### src/rtl/restador_serial_if.sv
// Handshake and operand/result bundle for the bit-serial subtractor.
// The requester drives start/A/B. The subtractor returns busy/done and the held result.
interface restador_serial_if #(
  parameter int WIDTH = 12
);
  logic             start;
  logic [WIDTH-1:0] A;
  logic [WIDTH-1:0] B;
  logic             busy;
  logic             done;
  logic [WIDTH-1:0] C;
  logic             borrow;
  logic             zero;

  modport master (
    output start, A, B,
    input  busy, done, C, borrow, zero
  );

  modport slave (
    input  start, A, B,
    output busy, done, C, borrow, zero
  );
endinterface

### src/rtl/restador_serial.sv
// Bit-serial unsigned subtractor C = A - B (mod 2^WIDTH) with a start/done handshake.
// A single full-subtractor cell processes one bit per clock, starting at the LSB.
// The result, final borrow and zero flag are registered on the edge that enters DONE.
// They are then held until the next operation completes.
module restador_serial #(
  parameter int WIDTH = 12
) (
  input logic               clk,
  input logic               rst,
  restador_serial_if.slave  bus
);
  localparam int CNT_W = $clog2(WIDTH + 1);

  typedef enum logic [1:0] {
    IDLE  = 2'd0,
    SHIFT = 2'd1,
    DONE  = 2'd2
  } state_t;

  state_t           r_state;
  logic [WIDTH-1:0] r_ra;
  logic [WIDTH-1:0] r_rb;
  logic [WIDTH-1:0] r_rr;
  logic             r_br;
  logic [CNT_W-1:0] r_cnt;
  logic             r_busy;
  logic             r_done;
  logic [WIDTH-1:0] r_c;
  logic             r_borrow;
  logic             r_zero;

  logic             w_diff;
  logic             w_br_next;
  logic [WIDTH-1:0] w_rr_next;
  logic             w_last;

  // Full-subtractor cell on the current LSBs, plus the next result-register value.
  // The final bit is folded into the registered outputs on the same edge.
  assign w_diff    = r_ra[0] ^ r_rb[0] ^ r_br;
  assign w_br_next = (~r_ra[0] & r_rb[0]) | (~(r_ra[0] ^ r_rb[0]) & r_br);
  assign w_rr_next = {w_diff, r_rr[WIDTH-1:1]};
  assign w_last    = (r_cnt == CNT_W'(WIDTH - 1));

  // Control FSM and serial datapath: accept, shift one bit per clock, publish the result.
  always_ff @(posedge clk) begin
    if (rst) begin
      r_state  <= IDLE;
      r_ra     <= '0;
      r_rb     <= '0;
      r_rr     <= '0;
      r_br     <= 1'b0;
      r_cnt    <= '0;
      r_busy   <= 1'b0;
      r_done   <= 1'b0;
      r_c      <= '0;
      r_borrow <= 1'b0;
      r_zero   <= 1'b1;
    end else begin
      r_done <= 1'b0;
      case (r_state)
        IDLE: begin
          if (bus.start) begin
            r_ra    <= bus.A;
            r_rb    <= bus.B;
            r_rr    <= '0;
            r_br    <= 1'b0;
            r_cnt   <= '0;
            r_busy  <= 1'b1;
            r_state <= SHIFT;
          end
        end
        SHIFT: begin
          // Zeros shift into the operand MSBs so that no stale bits are recirculated.
          r_ra  <= {1'b0, r_ra[WIDTH-1:1]};
          r_rb  <= {1'b0, r_rb[WIDTH-1:1]};
          r_rr  <= w_rr_next;
          r_br  <= w_br_next;
          r_cnt <= r_cnt + CNT_W'(1);
          if (w_last) begin
            r_c      <= w_rr_next;
            r_borrow <= w_br_next;
            r_zero   <= (w_rr_next == '0);
            r_done   <= 1'b1;
            r_busy   <= 1'b0;
            r_state  <= DONE;
          end
        end
        DONE: begin
          // A start in the DONE cycle is accepted directly, which gives back-to-back operation.
          if (bus.start) begin
            r_ra    <= bus.A;
            r_rb    <= bus.B;
            r_rr    <= '0;
            r_br    <= 1'b0;
            r_cnt   <= '0;
            r_busy  <= 1'b1;
            r_state <= SHIFT;
          end else begin
            r_state <= IDLE;
          end
        end
        default: begin
          r_busy  <= 1'b0;
          r_state <= IDLE;
        end
      endcase
    end
  end

  assign bus.busy   = r_busy;
  assign bus.done   = r_done;
  assign bus.C      = r_c;
  assign bus.borrow = r_borrow;
  assign bus.zero   = r_zero;
endmodule
### src/flat_wrapper.sv
// flat-port wrapper written by rule: the top's interface ports become plain ports
module restador_serial_flat 
#(
  parameter int WIDTH = 12
)
  (clk, rst, bus_start, bus_A, bus_B, bus_busy, bus_done, bus_C, bus_borrow, bus_zero);
  restador_serial_if #(.WIDTH(WIDTH)) bus_i ();
  input logic clk;
  input logic rst;
  input wire logic [$bits(bus_i.start)-1:0] bus_start;
  input wire logic [$bits(bus_i.A)-1:0] bus_A;
  input wire logic [$bits(bus_i.B)-1:0] bus_B;
  output wire logic [$bits(bus_i.busy)-1:0] bus_busy;
  output wire logic [$bits(bus_i.done)-1:0] bus_done;
  output wire logic [$bits(bus_i.C)-1:0] bus_C;
  output wire logic [$bits(bus_i.borrow)-1:0] bus_borrow;
  output wire logic [$bits(bus_i.zero)-1:0] bus_zero;
  assign bus_i.start = bus_start;
  assign bus_i.A = bus_A;
  assign bus_i.B = bus_B;
  assign bus_busy = bus_i.busy;
  assign bus_done = bus_i.done;
  assign bus_C = bus_i.C;
  assign bus_borrow = bus_i.borrow;
  assign bus_zero = bus_i.zero;
  restador_serial #(.WIDTH(WIDTH)) u_core (.clk(clk), .rst(rst), .bus(bus_i));
endmodule
### config.mk
export PLATFORM = ihp-sg13g2
export DESIGN_NAME = restador_serial_flat
export DESIGN_NICKNAME = d
export VERILOG_FILES = /design/src/rtl/restador_serial_if.sv /design/src/rtl/restador_serial.sv /design/src/flat_wrapper.sv
export SDC_FILE = /design/constraint.sdc
export NUM_CORES = 1
export LEC_CHECK = 0
export BUFFER_PORTS_ARGS = -buffer_cell sg13g2_buf_2
export CAP_MARGIN = 20
export CORE_MARGIN = 24
export CORE_UTILIZATION = 45
export CTS_BUF_LIST = sg13g2_buf_4 sg13g2_buf_8 sg13g2_buf_16
export DETAILED_ROUTE_END_ITERATION = 10
export HOLD_SLACK_MARGIN = 0.1
export PLACE_DENSITY_LB_ADDON = 0.3
export SLEW_MARGIN = 20
export SYNTH_ARGS = -nofsm -noshare
export SYNTH_HDL_FRONTEND = slang
export SYNTH_SLANG_ARGS = --single-unit
### constraint.sdc
create_clock -name clk -period 1.7 [get_ports clk]
set_input_delay 0 -clock clk [delete_from_list [all_inputs] [get_ports clk]]
set_output_delay 0 -clock clk [all_outputs]
set_load 0.01 [all_outputs]
==> impl_metrics.prom <==
# TYPE chip_impl_metric gauge
chip_impl_metric{name="io_buffers",unit=""} 42
chip_impl_metric{name="fp-row-count",unit=""} 26
chip_impl_metric{name="pins_over_their_fanout_limit",unit=""} 1
chip_impl_metric{name="drt-vias-per-instance",unit=""} 5.36
chip_impl_metric{name="yosys_register_bits",unit=""} 58
chip_impl_metric{name="n_tap_cell",unit=""} 0
chip_impl_metric{name="simple_gate_area_share_of_the_yosys_netlist",unit="%"} 15.7
chip_impl_info{name="violations",value="max-fanout violations"} 1
chip_impl_metric{name="area_fraction_in_compound_gates_after_synthesis",unit="%"} 17.6
chip_impl_metric{name="finClkSkew",unit="ps"} 8.04
chip_impl_metric{name="core-area",unit="mm^2"} 0.0101
chip_impl_metric{name="dr_total_vias",unit=""} 2279
chip_impl_info{name="crit_path_start_kind",value="flop"} 1
chip_impl_metric{name="static-leakage-power",unit="nW"} 254
chip_impl_metric{name="worstHoldPathCells",unit=""} 4
chip_impl_metric{name="worstSkewPairLatency",unit="ps"} 460
chip_impl_metric{name="timing.hold.ws",unit="ps"} 140
chip_impl_metric{name="grt-ovfl-total",unit=""} 0
chip_impl_info{name="critPathSlowestCell",value="dlygate4sd3_1"} 1
chip_impl_metric{name="reg2reg_depth",unit=""} 8
chip_impl_metric{name="first_global_vias",unit=""} 2402
chip_impl_info{name="path_cells",value="nor2b_2, buf_1, nor2_2, buf_1, buf_2, a22oi_1, dlygate4sd3_1, nor2_1"} 1
chip_impl_metric{name="ant_nets",unit=""} 0
chip_impl_metric{name="insertedDiodeCount",unit=""} 0
chip_impl_metric{name="ys_seq_area_share",unit="%"} 59.5
chip_impl_info{name="worst_r2r_start",value="u_core.r_state[0]$_SDFFE_PP0P_"} 1
chip_impl_metric{name="synthCells",unit=""} 255
chip_impl_metric{name="muxShareOfSynthArea",unit="%"} 0.760
chip_impl_metric{name="antenna_found_initial",unit=""} 0
chip_impl_metric{name="period_needed",unit="ps"} 1560
chip_impl_metric{name="cts_max_path_buffers",unit=""} 2
chip_impl_metric{name="design_area",unit="mm^2"} 0.00695
chip_impl_metric{name="1st_pass_router_iterations",unit=""} 4
chip_impl_metric{name="dp_hpwl",unit="um"} 6370
chip_impl_metric{name="drv_cap",unit=""} 0
chip_impl_metric{name="worst_ir_drop_vdd",unit="mV"} 8.52
chip_impl_metric{name="area_of_the_die",unit="mm^2"} 0.0228
chip_impl_info{name="r2r_end",value="u_core.r_ra[11]$_SDFFE_PP0P_"} 1
chip_impl_metric{name="dieWidth",unit="um"} 151
chip_impl_info{name="critPathMostFrequentCell",value="buf_1"} 1
chip_impl_metric{name="synthesis.area_per_instance",unit="um^2"} 18.7
chip_impl_info{name="setup_repair_after_global_routing_missed_its_margin",value="false"} 1
chip_impl_metric{name="finish.net_count",unit=""} 448
chip_impl_info{name="cts.root.buffer_cell",value="buf_4"} 1
chip_impl_metric{name="powerDensity",unit="mW/mm^2"} 591
chip_impl_metric{name="flow.area_growth_from_synthesis",unit="%"} 45.4
chip_impl_metric{name="post_drt_wl_per_cell",unit="um"} 22.1
chip_impl_metric{name="clkSlewWorstSetupHoldPaths",unit="ps"} 30
chip_impl_info{name="hp-start",value="bus_B[11]"} 1
chip_impl_metric{name="overall_power_after_layout",unit="mW"} 4.11
chip_impl_metric{name="die_h",unit="um"} 151
chip_impl_metric{name="crit_path_max_incr_delay",unit="ps"} 410
chip_impl_metric{name="cp.required",unit="ps"} 2030
chip_impl_metric{name="tightestPinTransition",unit="ps"} 329
chip_impl_metric{name="cp_data_arrival_time",unit="ps"} 1890
chip_impl_metric{name="max_freq",unit="GHz"} 0.640
chip_impl_metric{name="io-pin-count",unit=""} 43
chip_impl_metric{name="grt_first_pass_wirelength",unit="um"} 15300
chip_impl_metric{name="numCtsBuffers",unit=""} 17
chip_impl_metric{name="relSlewSlack",unit="%"} 86.9
chip_impl_metric{name="synth_cell_types",unit=""} 28
chip_impl_metric{name="syn-cell-area",unit="mm^2"} 0.00478
chip_impl_metric{name="detail_route.wirelength.metal2",unit="um"} 5250
chip_impl_info{name="synth_comb_area_leader",value="compound AO/OA/AOI/OAI gates"} 1
chip_impl_metric{name="number_of_drc_markers_after_the_initial_detailed_route_iteration",unit=""} 135
chip_impl_metric{name="clock_tree.htree_level_count",unit=""} 4
chip_impl_info{name="run_status",value="complete, but fails checks"} 1
chip_impl_metric{name="final_cell_count_no_fill",unit=""} 425
chip_impl_metric{name="layout_cell_share_with_drive_strength_beyond_1",unit="%"} 20.2
chip_impl_metric{name="detail_route.wirelength",unit="um"} 9400
chip_impl_metric{name="sum_neg_setup_slack",unit="ps"} 0
chip_impl_metric{name="placedCellCount",unit=""} 362
chip_impl_metric{name="ff2ff_setup_slack",unit="ps"} 140
chip_impl_metric{name="synth_xor_xnor_area_share",unit="%"} 0.608
chip_impl_metric{name="timing.final.crit_share",unit="%"} 91.9
chip_impl_info{name="worst_hold_path_type",value="in2reg"} 1
chip_impl_metric{name="placer_congestion_estimate",unit=""} 0.496
chip_impl_metric{name="place_area",unit="mm^2"} 0.00552
chip_impl_metric{name="start_util",unit="%"} 47.3
chip_impl_metric{name="final_hold_violating_endpoints",unit=""} 0
chip_impl_info{name="criticalPathCategory",value="reg2reg"} 1
chip_impl_metric{name="critical_path.max_fanout",unit=""} 8
chip_impl_info{name="synth_flop_cell",value="dfrbpq_1"} 1
chip_impl_metric{name="drc",unit=""} 0
chip_impl_metric{name="globalRouteTotalUtil",unit="%"} 6.19
chip_impl_metric{name="yosys_warnings",unit=""} 1
chip_impl_info{name="min_delay_endpoint",value="u_core.r_rb[11]$_SDFFE_PP0P_"} 1
chip_impl_metric{name="clock-sinks",unit=""} 58
chip_impl_metric{name="timing.final.setup_violations",unit=""} 0
chip_impl_metric{name="timing_max_transition_violations_final",unit=""} 0
chip_impl_metric{name="dr_wl_metal4",unit="um"} 351
chip_impl_metric{name="dr_wl_metal3",unit="um"} 3800
chip_impl_info{name="worst_setup_path_end_kind",value="flop"} 1
chip_impl_info{name="cts_tree",value="built"} 1
chip_impl_metric{name="maximum_number_of_pins_on_one_net_before_global_route_repair",unit=""} 17
## registers in the layout (all words and copies together) (netlist names)
register and count:
u_core.r_rr 11, u_core.bus.C 12, u_core.bus.busy 1, u_core.r_rb 12, u_core.bus.done 1, u_core.bus.borrow 1, u_core.r_br 1, u_core.r_ra 12
u_core.bus.zero 1, u_core.r_cnt 4, u_core.r_state 2
## cell usage after synthesis, types with 2 or more instances
cell	n	area, um^2
a21oi_1	28	254
a21oi_2	11	160
a22oi_1	36	391
buf_1	10	72.6
buf_2	5	45.4
buf_4	4	58.1
buf_8	2	47.2
dfrbpq_1	58	2840
mux2_1	2	36.3
nand2_1	39	283
nand2_2	10	109
nand3_1	4	36.3
nand4_1	2	21.8
nor2_1	23	167
nor2b_1	3	27.2
nor4_1	2	21.8
o21ai_1	4	36.3
xnor2_1	2	29.0
## area by class of cell
cell class	instances	area, um^2
sequential	58	2840
timing repair buffer	112	1250
fill	459	3150
clock buffer	17	740
clock inverter	6	32.7
tie	58	421
inverter	1	5.44
multi-input combinational	173	1660
## worst max-delay path: cells and delay by family, from the launching register on
kind                   cells  cell delay (ps)
flip-flops                 1              190
AO/OA/AOI/OAI              1               80
AND/OR/NAND/NOR            3              280
buffers and inverters      4              870
## cells by family after synthesis
kind of cell,count (synthesis)
simple gates,90
compound gates,79
flops,58
buf+inv,23
xor+xnor,2
mux,2
other cells,1
## placed cells by master (no fill, tap or decap), drive strengths merged
cell type / count
nand2: 49
dlygate4sd3: 39
mux2: 2
nand2b: 1
nand3b: 1
tiehi: 58
a21oi: 39
and4: 1
nor4: 2
nand3: 4
xnor2: 2
a22oi: 36
inv: 7
dfrbpq: 58
nand4: 2
buf: 90
nor2b: 4
or4: 1
nor2: 24
nor3: 1
o21ai: 4
## per-layer routing
layer,part of all wire (%),vias to the layer above,global-route usage (%)
Metal2,56,1008,16.5
Metal4,3.7,0,0.390
Metal1,-,1222,-
Metal3,40,49,8.83
Metal5,0,-,0
## power breakdown
part           switching (mW)  internal, mW  total [mW]
logic                   0.115         0.116       0.231
clock network           0.513          1.45        1.96
registers              0.0199          1.90        1.92
## stage by stage
step           util (%)  worst slack (ps)
4_1_cts            68.7              69.9
2_1_floorplan         -               775
6_report           68.8               138
3_3_place_gp       54.7               494
3_5_place_dp       54.7               437
5_1_grt            68.8              30.0
## worst max-delay path by stage
stage / slack (ps) / cells past startpoint / startpoint / end
floorplan: 780 / 6 / u_core.r_state[0]$_SDFFE_PP0P_ / u_core.bus.C[3]$_SDFFE_PP0P_
global placement: 490 / 6 / u_core.r_state[0]$_SDFFE_PP0P_ / u_core.r_rb[9]$_SDFFE_PP0P_
detailed placement: 440 / 7 / u_core.r_state[0]$_SDFFE_PP0P_ / u_core.r_ra[8]$_SDFFE_PP0P_
CTS: 70 / 8 / u_core.r_state[0]$_SDFFE_PP0P_ / u_core.r_ra[11]$_SDFFE_PP0P_
global route: 30 / 8 / u_core.r_state[0]$_SDFFE_PP0P_ / u_core.r_ra[11]$_SDFFE_PP0P_
finish: 140 / 8 / u_core.r_state[0]$_SDFFE_PP0P_ / u_core.r_ra[11]$_SDFFE_PP0P_
## repair_timing
action | CTS | global route
hold buffers | 39 | 0
gates resized for setup | 0 | 3
endpoints found under the setup margin | 0 | 3
setup buffers | 0 | 1
endpoints found under the hold margin | 44 | 0
Power figures use the tool's default switching activity.
